[src/rtl/ula_pkg.sv]
// Shared opcode constants and state/mode encodings for the ula_param ALU.
// Optional multiplier support is selected by the ULA_MUL_EN macro.
package ula_pkg;

  localparam logic [3:0] OP_NOT = 4'd0;
  localparam logic [3:0] OP_AND = 4'd1;
  localparam logic [3:0] OP_OR  = 4'd2;
  localparam logic [3:0] OP_XOR = 4'd3;
  localparam logic [3:0] OP_ADD = 4'd4;
  localparam logic [3:0] OP_SUB = 4'd5;
  localparam logic [3:0] OP_SLL = 4'd6;
  localparam logic [3:0] OP_SRL = 4'd7;
  localparam logic [3:0] OP_MUL = 4'd8;

  typedef enum logic [1:0] {
    StIdle = 2'd0,
    StBusy = 2'd1,
    StDone = 2'd2
  } state_t;

  typedef enum logic [1:0] {
    ShSll = 2'd0,
    ShSrl = 2'd1,
    ShMul = 2'd2
  } sh_mode_t;

endpackage

[src/rtl/ula_shifter.sv]
// Iterative datapath: one-bit shifts, or shift-add multiply when ULA_MUL_EN is defined.
// o_result/o_carry present the value after the current step; o_done flags the final step.
module ula_shifter import ula_pkg::*; #(
  parameter int unsigned WIDTH = 8,
  parameter int unsigned CNT_W = $clog2(WIDTH) + 1
) (
  input  logic             i_clk,
  input  logic             i_reset,
  input  logic             i_load,
  input  logic             i_step,
  input  sh_mode_t         i_mode,
  input  logic [WIDTH-1:0] i_a,
`ifdef ULA_MUL_EN
  input  logic [WIDTH-1:0] i_mcand,
`endif
  input  logic [CNT_W-1:0] i_count,
  output logic             o_done,
  output logic [WIDTH-1:0] o_result,
  output logic             o_carry
);

  logic [WIDTH-1:0] r_acc;
  logic [CNT_W-1:0] r_cnt;
  sh_mode_t         r_mode;
  logic [WIDTH-1:0] w_acc_d;
  logic             w_carry;

`ifdef ULA_MUL_EN
  // r_hi:r_acc form the 2*WIDTH product; r_acc starts as the multiplier.
  logic [WIDTH-1:0] r_hi;
  logic [WIDTH-1:0] r_mcand;
  logic [WIDTH-1:0] w_hi_d;
  logic [WIDTH:0]   w_sum;
`endif

  always_comb begin
    w_acc_d = r_acc;
    w_carry = 1'b0;
`ifdef ULA_MUL_EN
    w_hi_d  = r_hi;
    w_sum   = '0;
`endif
    case (r_mode)
      ShSll: begin
        w_carry = r_acc[WIDTH-1];
        w_acc_d = {r_acc[WIDTH-2:0], 1'b0};
      end
      ShSrl: begin
        w_carry = r_acc[0];
        w_acc_d = {1'b0, r_acc[WIDTH-1:1]};
      end
      default: begin
`ifdef ULA_MUL_EN
        w_sum   = {1'b0, r_hi} + (r_acc[0] ? {1'b0, r_mcand} : '0);
        w_hi_d  = w_sum[WIDTH:1];
        w_acc_d = {w_sum[0], r_acc[WIDTH-1:1]};
        w_carry = |w_hi_d;
`endif
      end
    endcase
  end

  always_ff @(posedge i_clk) begin
    if (i_reset) begin
      r_acc  <= '0;
      r_cnt  <= '0;
      r_mode <= ShSll;
`ifdef ULA_MUL_EN
      r_hi    <= '0;
      r_mcand <= '0;
`endif
    end else if (i_load) begin
      r_acc  <= i_a;
      r_cnt  <= i_count;
      r_mode <= i_mode;
`ifdef ULA_MUL_EN
      r_hi    <= '0;
      r_mcand <= i_mcand;
`endif
    end else if (i_step && (r_cnt != '0)) begin
      r_acc <= w_acc_d;
      r_cnt <= r_cnt - CNT_W'(1);
`ifdef ULA_MUL_EN
      r_hi  <= w_hi_d;
`endif
    end
  end

  assign o_done   = (r_cnt == CNT_W'(1));
  assign o_result = w_acc_d;
  assign o_carry  = w_carry;

endmodule

[src/rtl/ula_param.sv]
// Handshaked ALU: single-cycle logic/arith ops, iterative shifts, optional MUL.
// Define ULA_MUL_EN to build the shift-add multiplier for opcode 8.
module ula_param import ula_pkg::*; #(
  parameter int unsigned WIDTH = 8
) (
  input  logic             clk,
  input  logic             reset,
  input  logic             in_valid,
  output logic             in_ready,
  input  logic [3:0]       opcode,
  input  logic [WIDTH-1:0] ra,
  input  logic [WIDTH-1:0] rb,
  output logic             out_valid,
  input  logic             out_ready,
  output logic [WIDTH-1:0] result,
  output logic             carry_out,
  output logic             zero,
  output logic             negative,
  output logic             overflow
);

  localparam int unsigned CNT_W = $clog2(WIDTH) + 1;

  state_t           r_state;
  state_t           w_state_d;
  logic [WIDTH-1:0] r_result;
  logic             r_carry, r_zero, r_neg, r_ovf;

  logic             w_idle, w_busy, w_is_shift, w_iter, w_load_alu, w_load_sh;
  logic [CNT_W-1:0] w_amt, w_count;
  sh_mode_t         w_mode;
  logic [WIDTH:0]   w_sum;
  logic [WIDTH-1:0] w_alu_res, w_sh_res, w_fin_res;
  logic             w_alu_c, w_alu_v, w_sh_c, w_sh_done, w_fin_c, w_fin_v;

  assign w_idle     = (r_state == StIdle);
  assign w_busy     = (r_state == StBusy);
  assign w_is_shift = (opcode == OP_SLL) || (opcode == OP_SRL);
  // Amounts at or beyond WIDTH saturate: WIDTH single-bit shifts already clear the word.
  assign w_amt      = (rb >= WIDTH'(WIDTH)) ? CNT_W'(WIDTH) : CNT_W'(rb);
`ifdef ULA_MUL_EN
  assign w_iter     = (w_is_shift && (w_amt != '0)) || (opcode == OP_MUL);
`else
  assign w_iter     = w_is_shift && (w_amt != '0);
`endif
  assign w_count    = w_is_shift ? w_amt : CNT_W'(WIDTH);
  assign w_mode     = (opcode == OP_SLL) ? ShSll : ((opcode == OP_SRL) ? ShSrl : ShMul);
  assign w_load_alu = w_idle && in_valid && !w_iter;
  assign w_load_sh  = w_busy && w_sh_done;

  always_comb begin
    w_sum     = '0;
    w_alu_res = '0;
    w_alu_c   = 1'b0;
    w_alu_v   = 1'b0;
    case (opcode)
      OP_NOT: w_alu_res = ~ra;
      OP_AND: w_alu_res = ra & rb;
      OP_OR:  w_alu_res = ra | rb;
      OP_XOR: w_alu_res = ra ^ rb;
      OP_ADD: begin
        w_sum     = {1'b0, ra} + {1'b0, rb};
        w_alu_res = w_sum[WIDTH-1:0];
        w_alu_c   = w_sum[WIDTH];
        w_alu_v   = (ra[WIDTH-1] == rb[WIDTH-1]) && (w_sum[WIDTH-1] != ra[WIDTH-1]);
      end
      OP_SUB: begin
        w_sum     = {1'b0, ra} - {1'b0, rb};
        w_alu_res = w_sum[WIDTH-1:0];
        w_alu_c   = w_sum[WIDTH];
        w_alu_v   = (ra[WIDTH-1] != rb[WIDTH-1]) && (w_sum[WIDTH-1] != ra[WIDTH-1]);
      end
      // Only zero-amount shifts reach this path.
      OP_SLL, OP_SRL: w_alu_res = ra;
      default: w_alu_res = '0;
    endcase
  end

  ula_shifter #(
    .WIDTH (WIDTH),
    .CNT_W (CNT_W)
  ) u_shifter (
    .i_clk    (clk),
    .i_reset  (reset),
    .i_load   (w_idle && in_valid && w_iter),
    .i_step   (w_busy),
    .i_mode   (w_mode),
`ifdef ULA_MUL_EN
    .i_a      ((opcode == OP_MUL) ? rb : ra),
    .i_mcand  (ra),
`else
    .i_a      (ra),
`endif
    .i_count  (w_count),
    .o_done   (w_sh_done),
    .o_result (w_sh_res),
    .o_carry  (w_sh_c)
  );

  assign w_fin_res = w_load_sh ? w_sh_res : w_alu_res;
  assign w_fin_c   = w_load_sh ? w_sh_c   : w_alu_c;
  assign w_fin_v   = w_load_sh ? 1'b0     : w_alu_v;

  always_ff @(posedge clk) begin
    if (reset) begin
      r_state <= StIdle;
    end else begin
      r_state <= w_state_d;
    end
  end

  always_comb begin
    w_state_d = r_state;
    case (r_state)
      StIdle:  if (in_valid) w_state_d = w_iter ? StBusy : StDone;
      StBusy:  if (w_sh_done) w_state_d = StDone;
      StDone:  if (out_ready) w_state_d = StIdle;
      default: w_state_d = StIdle;
    endcase
  end

  always_comb begin
    in_ready  = (r_state == StIdle);
    out_valid = (r_state == StDone);
  end

  always_ff @(posedge clk) begin
    if (reset) begin
      r_result <= '0;
      r_carry  <= 1'b0;
      r_zero   <= 1'b0;
      r_neg    <= 1'b0;
      r_ovf    <= 1'b0;
    end else if (w_load_alu || w_load_sh) begin
      r_result <= w_fin_res;
      r_carry  <= w_fin_c;
      r_zero   <= (w_fin_res == '0);
      r_neg    <= w_fin_res[WIDTH-1];
      r_ovf    <= w_fin_v;
    end
  end

  assign result    = r_result;
  assign carry_out = r_carry;
  assign zero      = r_zero;
  assign negative  = r_neg;
  assign overflow  = r_ovf;

endmodule

[config.mk]
export PLATFORM = asap7
export DESIGN_NAME = ula_param
export DESIGN_NICKNAME = d
export VERILOG_FILES = /design/src/rtl/ula_pkg.sv /design/src/rtl/ula_shifter.sv /design/src/rtl/ula_param.sv
export SDC_FILE = /design/constraint.sdc
export NUM_CORES = 1
export LEC_CHECK = 0
export BUFFER_PORTS_ARGS = -buffer_cell BUFx2_ASAP7_75t_R
export CORE_ASPECT_RATIO = 1.5
export CORE_MARGIN = 1.2
export CORE_UTILIZATION = 55
export CORNER = BC
export DETAILED_ROUTE_END_ITERATION = 10
export PLACE_DENSITY = 0.77
export SLEW_MARGIN = 10
export SYNTH_ARGS = -nofsm -noshare
export SYNTH_HDL_FRONTEND = slang
export SYNTH_SLANG_ARGS = --single-unit
[constraint.sdc]
# times in ps, capacitances in fF
create_clock -name clk -period 390 [get_ports clk]
set_input_delay 97.5 -clock clk [delete_from_list [all_inputs] [get_ports clk]]
set_output_delay 97.5 -clock clk [all_outputs]
set_load 0.5 [all_outputs]
After elaboration in Yosys (flattened, before gate mapping)
Index checks and enable logic that the tools add are counted.

Register bits: 28. Input bits: 24. Output and inout bits: 14. Logic and storage cells: 76.

Add/subtract/negate cells: 3. Order comparisons: 1. Eq/ne operators: 18. Multiplexer cells: 21. Bitwise gates (word level): 4. Reduce and logical (&&, ||, !) cells: 20.

Operator list (number): $pmux W8 S7 (1); $mux W8 (3); $eq A4 B3 Y1 const B (4); $mux W4 (4); $pmux W8 S2 (1); $mux W2 (6); $add A8 B8 Y9 (1); $sub A8 B8 Y9 (1); $and A8 B8 Y8 (1); $eq A4 B1 Y1 const B (2); $eq A4 B2 Y1 const B (2); $ge A8 B4 Y1 const B (1); $logic_and A1 B1 Y1 (8); $logic_not A8 Y1 (1); $not A8 Y8 (1); $or A8 B8 Y8 (1); $reduce_bool A4 Y1 (2); $xor A8 B8 Y8 (1); $pmux W1 S2 (3); $pmux W2 S3 (1); $eq A2 B1 Y1 const B (2); $logic_not A2 Y1 (2); $logic_not A4 Y1 (1); $ne A2 B2 Y1 const B (2); 11 further kinds (15).

Depth between registers and ports, before layout
Gate-level depths: netlist of the first run.

Depth in word-level cells: 7. Gate-level depth with buffers: 12. Mapped depth without buffers: 12.

Hierarchy
From an unflattened synthesis of the first run, not the netlist that was laid out.

Cells, all modules: 392. Area total of the unflattened synthesis: 43.988 sq um.

Modules (own cells, without submodules): ula_param (instances 1, cells each 281, area an instance 30.472 sq um, sequential area each 3.791 sq um); ula_shifter (instances 1, cells each 111, area an instance 13.516 sq um, sequential area each 4.082 sq um).

Worst setup path before layout of the first run
Ideal clock, no wire load.

Kind: input to register. From: in rb[0]. To: reg r_zero (netlist: zero). Library setup time: 15.0 ps. Arrival: 300.2 ps. Required time: 375.0 ps. Slack: 74.9 ps. Stages: 12. Path buffers: 0. Cells stage by stage: AND2x2 FAx1 INVx1 FAx1 INVx1 AO21x1 AO21x1 XNOR2x2 AO211x2 AO22x1 OR5x1 OAI21x1.

Longest elaborated chain between the ends: 7. Elaborated cells on any way between the ends: 15. Those cells by class: add/sub (2); order compare (1); mux (3); bitwise (3); reduce/logical (6).

Ends and longest elaborated chain: from (decl) (line ula_param.sv:12) `input logic [WIDTH-1:0] rb,`; parallel branches: the longest is 7 deep, another holds $sub A8 B8 Y9; to (signal assigned) (line ula_param.sv:137) `r_zero <= (w_fin_res == '0);`; to (decl) (line ula_param.sv:27) `logic r_carry, r_zero, r_neg, r_ovf;`.

Several ways; the timed one is not identified. A chain may end at the register's enable or synchronous reset.

Worst setup path after layout of the first run
Same ends and word-level chain as after synthesis.

==> out/metrics.yaml, run 1 <==
status: "complete, no violations"
yosys_warnings: 1
m2_length_um: 296
cts_buffer_depth: 2
synth.net_count: 420
cp.arrival_ps: 336
multiInputGateArea_um2: 30.30
fmax_ghz: 3.256
worst-setup-path-type: "in2reg"
die_area_um2: 126.4
layout_commonest_cell: "INVx1"
switchingPower_mw: 0.09431
power_density_nw_per_um2: 6102
required_ps: 419
slowest_delay_ps: 29
crit_chain: "BUFx2 -> AND2x2 -> FAx1 -> INVx1 -> FAx1 -> INVx1 -> AO21x1 -> AO21x1 -> XNOR2x2 -> AO211x2 -> AO22x1 -> OR5x1 -> OAI21x1"
synth_area_per_cell_um2: 0.1085
drcViolationCount: 0
ys_seq_elements: 27
grt_max_degree: 25
cpMaxStageDelayCell: "OR5x1"
clk_pin_slew_ps: 32
pre_cts_ws_ps: 40.08
avgViaCountPerCell: 7.218
finalClockSkew_ps: 2.917
synth_fa_ha_area_share_pct: 4.205
synth_top_area_share_pct: 18.46
clock_power_share_pct: 16.4
hold_buffers: 0
ant_nets: 0
grt_pass1_vias: 3275
hold_viol: 0
cts_setup_buffers: 0
firstDrtPassIters: 4
ioPinCount: 38
synth_ff_type: "DFFHQNx1"
worst_slack_ps: 82.89
crit_path_end_kind: "flip-flop"
cts_buffers: 3
tns_ps: 0
sw_frac_of_total_pct: 33.65
wl_m4_um: 85
synth_cell_types: 37
track_usage_pct: 8.709
htree_num_levels: 1
leakage_nw: 30.79
final_cell_mix: "55 x INVx1, 42 x AO21x1, 41 x BUFx2"
wl_um: 918
startpoint: "rb[0]"
die_x_um: 9.589
vias: 3515
fp.dieH_um: 13.18
dp_cells: 483
dp_hpwl_um: 731.8
wl_m3_um: 510
nFillCells: 463
slew_violations: 0
core-area_um2: 75.06
syn_inst: 393
drt_iter0_drc: 85
rsz0062_at_grt: "no"
path_max_fanout: 7
synth_compound_area_share_pct: 32.41
syn-cell-area_um2: 42.65
seq_area_um2: 7.873
internal_power_mw: 0.1859
synth_area_leaders: "DFFHQNx1 18%, AO21x1 8.6%, NAND2x1 6.6%"
yosysTopAreaCell: "DFFHQNx1"
cts-root-buf: "BUFx2"
crit_path_start_kind: "input port"
p_seq_share_pct: 41.1
row_count: 39
power_mw: 0.2802
synth_comb_area_leader: "compound AO/OA/AOI/OAI gates"
worstMarginPinSlew_ps: 115.5
synth_xor_xnor_area_share_pct: 4.513
comb_power_share_pct: 42.6
synthSimpleGateAreaFrac_pct: 29.91
drive_gt1_share_pct: 35.45
grt_pass1_wl_mm: 1.467
cts_tree: "done"
drv_cap: 0
ys_seq_area_share_pct: 18.46
cts.sinks: 27
gp_routability_congestion: 0.5251
rr_startpoint: "r_state[1]$_SDFFE_PP0P_"
area_growth_pct: 7.691
cts_resized: 0
post_drt_wl_per_cell_um: 1.885
portBuffers: 37
ys_async_sr_fraction_pct: 0
insertion_delay_ps: 38
fin_cells: 487
period_needed_ps: 307.1
hp-class: "reg2reg"
worst_hold_startpoint: "zero$_SDFFE_PP0P_"
diodes: 0
start_util_pct: 56.82
finalSetupViolations: 0
ir_drop_v: 0.001521
slew-limit-headroom_pct: 63.90
overflow: 0
period_share_pct: 78.74
nets: 437
-- routing by layer --
metal  vias up  GRT usage [%]  share of wire (%)
M7           -              0                  0
M6           0              0                  0
M4          19          1.189                9.3
M1        1413              -                  -
M3         208          20.28                 56
M2        1875          17.43                 32
M5           0          2.607                2.8
-- cells by family (layout without fill, tap and decap cells) --
group | Yosys count | after routing
AOI/OAI and AO/OA | 121 | 121
xor gates and xnor gates | 12 | 12
adders and majority gates | 12 | 12
buffers and inverters | 81 | 97
DFF | 27 | 27
and+or+nand+nor | 140 | 140
-- state kept, by name (all words and copies together) (netlist names) --
signal,cells
carry_out,1
u_shifter.r_acc,8
zero,1
result,8
overflow,1
u_shifter.r_mode,2
u_shifter.r_cnt,4
r_state,2
-- worst paths after layout --
path / endpoint / slack [ps] / cells past startpoint
hold / removal: zero$_SDFFE_PP0P_ / 45 / 2
setup / recovery: zero$_SDFFE_PP0P_ / 83 / 13
setup reg to reg: zero$_SDFFE_PP0P_ / 119 / 8
hold reg to reg: zero$_SDFFE_PP0P_ / 45 / 2
-- critical path: cells and delay by family --
family                   cells  cell delay, ps
buffers and inverters        3              45
AO/OA/AOI/OAI                5              83
XOR/XNOR                     1              19
AND/OR/NAND/NOR              2              48
adder cells (fa/ha/maj)      2              41
-- layout make-up --
cell class	count	share of cell area, %
Multi-Input combinational cell	285	65.97
Sequential cell	27	17.14
Timing Repair Buffer	38	6.063
Inverter	55	5.238
Tap cell	78	4.952
Clock buffer	4	0.6349
-- power by group through the flow --
stage          Sequential (mW)  Combinational [mW]  Clock, mW
3_5_place_dp             0.119               0.119          0
2_1_floorplan            0.118               0.103          0
6_report                 0.115               0.119     0.0459
5_1_grt                  0.116               0.124     0.0488
3_3_place_gp             0.119               0.118          0
4_1_cts                  0.115               0.119     0.0461
-- synthesized netlist by cell type (4+ instances only) --
library cell	instances
AND2x2	26
AND3x1	28
AND4x1	9
AO21x1	42
AO221x1	12
AO22x1	5
BUFx2	22
DFFHQNx1	27
INVx1	55
MAJx2	9
NAND2x1	32
NOR2x1	13
OA211x2	22
OA21x2	18
OA22x2	4
OAI21x1	6
OR2x2	5
OR3x1	13
OR4x1	8
XNOR2x2	10
-- metrics by stage --
step	utilization [%]	hold slack (ps)	cell area [um2]
detailed placement	60.80	43.26	45.64
floorplan	-	41.73	42.65
global placement	60.80	43.46	45.64
finish	61.19	44.86	45.93
global route	61.19	46.92	45.93
CTS	61.19	44.87	45.93
Note: power is estimated with default switching activity, not from simulation.
==> run 2, diff against run 1 <==
Settings changed: ABC_AREA set to 1, PLACE_DENSITY 0.77 to 0.8.
Clock period 390 ps to 279 ps, I/O delays scaled along.
==> run 2 against run 1 <==
Against the previous run: synthesized cell count increased by 11%; final cell count increased by 17%; hold slack got worse by 3.7 ps; sequential power rose by 39%; synthesized area increased by 13%; clock skew down 0.55 ps; first-iteration DRC count shrank 53%; cell area rose by 18%; highest routed layer unchanged.
==> out/metrics.yaml, run 2 <==
status: "complete, no violations"  # unchanged
required_ps: 312  # was 419 ps
synth_fa_ha_area_share_pct: 1.821  # was 4.205%
placed_cell_area_um2: 53.84  # was 45.64 um2
clock_power_share_pct: 21.2  # was 16.4%
nFillCells: 475  # was 463
internal_power_mw: 0.2867  # was 0.1859 mW
diodes: 0  # unchanged
wl_um: 986  # was 918 um
start_util_pct: 57.40  # was 56.82%
rsz0062_at_grt: "no"  # unchanged
ys_seq_area_share_pct: 16.39  # was 18.46%
synth_common_cells: "70 x INVx1, 46 x NOR2x1, 45 x NAND2x1"  # was 55 x INVx1, 42 x AO21x1, 32 x NAND2x1
slowest_delay_ps: 32  # was 29 ps
path_max_fanout: 3  # was 7
track_usage_pct: 8.943  # was 8.709%
ant_nets: 0  # unchanged
dp_hpwl_um: 866.1  # was 731.8 um
power_density_nw_per_um2: 8362  # was 6102 nW/um2
cts.sinks: 27  # unchanged
drive_gt1_share_pct: 34.49  # was 35.45%
synthSimpleGateAreaFrac_pct: 35.30  # was 29.91%
power_mw: 0.4548  # was 0.2802 mW
period_share_pct: 87.86
worstMarginPinSlew_ps: 107.2  # was 115.5 ps
crit_path_end_kind: "flip-flop"  # unchanged
rr_startpoint: "u_shifter.r_cnt[0]$_SDFFE_PP0P_"  # was r_state[1]$_SDFFE_PP0P_
ys_seq_elements: 27  # unchanged
htree_num_levels: 1  # unchanged
synth.net_count: 464  # was 420
fin_cells: 572  # was 487
worst-r2r-cell-count: 12  # was 8
cts_buffer_depth: 2  # unchanged
synth_xor_xnor_area_share_pct: 2.337  # was 4.513%
avgViaCountPerCell: 6.497  # was 7.218
cts_resized: 0  # unchanged
leakage_nw: 35.53  # was 30.79 nW
dp_cells: 568  # was 483
synth_ff_type: "DFFHQNx1"  # unchanged
cpMaxStageDelayCell: "FAx1"  # was OR5x1
syn_inst: 437  # was 393
post-synth-top-count-cell: "INVx1"  # unchanged
final_cell_mix: "70 x INVx1, 46 x NOR2x1, 45 x NAND2x1"  # was 55 x INVx1, 42 x AO21x1, 41 x BUFx2
ioPinCount: 38  # unchanged
cts_setup_buffers: 0  # unchanged
hold_end: "zero$_SDFFE_PP0P_"  # unchanged
finalClockSkew_ps: 2.367  # was 2.917 ps
cts_buffers: 3  # unchanged
slew-limit-headroom_pct: 66.50  # was 63.90%
firstDrtPassIters: 3  # was 4
pre_cts_ws_ps: -13.58  # was 40.08 ps
syn-cell-area_um2: 48.04  # was 42.65 um2
synth_compound_area_share_pct: 32.14  # was 32.41%
die_area_um2: 138.9  # was 126.4 um2
portBuffers: 37  # unchanged
worst_slack_ps: 33.86  # was 82.89 ps
nets: 518  # was 437
layout_commonest_cell: "INVx1"  # unchanged
fp.dieH_um: 13.85  # was 13.18 um
drcViolationCount: 0  # unchanged
drt_iter0_drc: 40  # was 85
fin_util_pct: 64.98  # was 61.19%
grt_pass1_wl_mm: 1.628  # was 1.467 mm
area_growth_pct: 13.20  # was 7.691%
cts_tree: "done"  # unchanged
cp.arrival_ps: 278  # was 336 ps
ys_async_sr_fraction_pct: 0  # unchanged
synth_comb_area_leader: "simple AND/OR/NAND/NOR gates"  # was compound AO/OA/AOI/OAI gates
yosysTopAreaCell: "DFFHQNx1"  # unchanged
synth_area_per_cell_um2: 0.1099  # was 0.1085 um2
crit_family: "simple AND/OR/NAND/NOR gates"  # was compound AO/OA/AOI/OAI gates
overflow: 0  # unchanged
clk_pin_slew_ps: 22  # was 32 ps
drv_cap: 0  # unchanged
grt_max_degree: 22  # was 25
synth_top_area_share_pct: 16.39  # was 18.46%
row_count: 41  # was 39
hp-class: "in2reg"  # was reg2reg
post_drt_wl_per_cell_um: 1.724  # was 1.885 um
cts-root-buf: "BUFx4"  # was BUFx2
comb_power_share_pct: 43.5  # was 42.6%
hold_path_depth: 2  # unchanged
p_seq_share_pct: 35.3  # was 41.1%
hold_buffers: 0  # unchanged
slew_violations: 0  # unchanged
crit_chain: "BUFx2 -> AND2x2 -> FAx1 -> INVx1 -> FAx1 -> NOR2x1 -> OAI21x1 -> OAI21x1 -> INVx2 -> NAND2x1 -> AOI21x1 -> AOI21x1 -> NOR2x1 -> NAND3x1 -> AOI21x1"  # was BUFx2 -> AND2x2 -> FAx1 -> INVx1 -> FAx1 -> INVx1 -> AO21x1 -> AO21x1 -> XNOR2x2 -> AO211x2 -> AO22x1 -> OR5x1 -> OAI21x1
design_area_um2: 54.38  # was 45.93 um2
critPathMostFrequentCell: "AOI21x1"
sw_frac_of_total_pct: 36.94  # was 33.65%
switchingPower_mw: 0.1680  # was 0.09431 mW
hold_viol: 0  # unchanged
synth_area_leaders: "DFFHQNx1 16%, NOR2x1 8.4%, NAND2x1 8.2%"  # was DFFHQNx1 18%, AO21x1 8.6%, NAND2x1 6.6%
tns_ps: 0  # unchanged
fmax_ghz: 4.079
period_needed_ps: 245.1
r2r-end: "zero$_SDFFE_PP0P_"  # unchanged
worst_hold_startpoint: "reset"  # was zero$_SDFFE_PP0P_
vias: 3716  # was 3515
gp_routability_congestion: 0.5695  # was 0.5251
finalSetupViolations: 0  # unchanged
yosys_warnings: 1  # unchanged
crit_path_start_kind: "input port"  # unchanged
insertion_delay_ps: 42  # was 38 ps
worst-setup-path-type: "in2reg"  # unchanged
critPathBufInv: 3  # unchanged
ff2ff_setup_slack_ps: 50  # was 119 ps
core-area_um2: 83.69  # was 75.06 um2
ir_drop_v: 0.002818  # was 0.001521 V
grt_pass1_vias: 3564  # was 3275
die_x_um: 10.03  # was 9.589 um
synth_cell_types: 40  # was 37
hold_slack_ps: 41.19  # was 44.86 ps
[run 2: cell count changes after synthesis, sizes merged, moves of 18 or more]
cell   change
INV       +30
OA21      +20
OAI21     +18
NAND2     +23
AO21      -19
NOR2      +42
AOI21     +26
OA211     -20
[run 2: layer usage]
metal	routed length (um)	track usage, %	vias to the layer above
M6	0	0	0
M7	0	0	-
M5	49	3.756	0
M1	-	-	1519
M2	308	17.41	2008
M4	78	1.150	32
M3	549	20.53	157
[run 2: cell type report]
| class | instances | area [um2] | area share (%) |
|---|---|---|---|
| multi-input combinational | 311 | 34.39 | 63.24 |
| sequential | 27 | 7.873 | 14.48 |
| timing repair buffer | 63 | 5.030 | 9.249 |
| inverter | 85 | 4.155 | 7.641 |
| tap | 82 | 2.391 | 4.397 |
| clock buffer | 4 | 0.5395 | 0.9920 |
[run 2: power groups by stage]
| stage | sequential, mW | combinational [mW] | clock [mW] |
|---|---|---|---|
| floorplan | 0.166 | 0.155 | 0 |
| detailed placement | 0.166 | 0.198 | 0 |
| finish | 0.160 | 0.198 | 0.0965 |
| global route | 0.161 | 0.207 | 0.101 |
| global placement | 0.166 | 0.196 | 0 |
| CTS | 0.161 | 0.198 | 0.0967 |
[run 2: how the worst max path moves through the flow]
stage | startpoint | to | slack, ps | cells past startpoint
floorplan | rb[0] | zero$_SDFFE_PP0P_ | 12 | 14
global placement | rb[0] | zero$_SDFFE_PP0P_ | -9 | 15
detailed placement | rb[0] | zero$_SDFFE_PP0P_ | -14 | 15
CTS | rb[0] | zero$_SDFFE_PP0P_ | 33 | 15
global route | rb[0] | zero$_SDFFE_PP0P_ | 21 | 15
finish | rb[0] | zero$_SDFFE_PP0P_ | 34 | 15
[run 2: cell families after synthesis]
logic type / after synthesis
buffers and inverters: 99
adders and majority gates: 5
xor gates and xnor gates: 7
and+or+nand+nor: 163
AOI/OAI and AO/OA: 136
DFF: 27
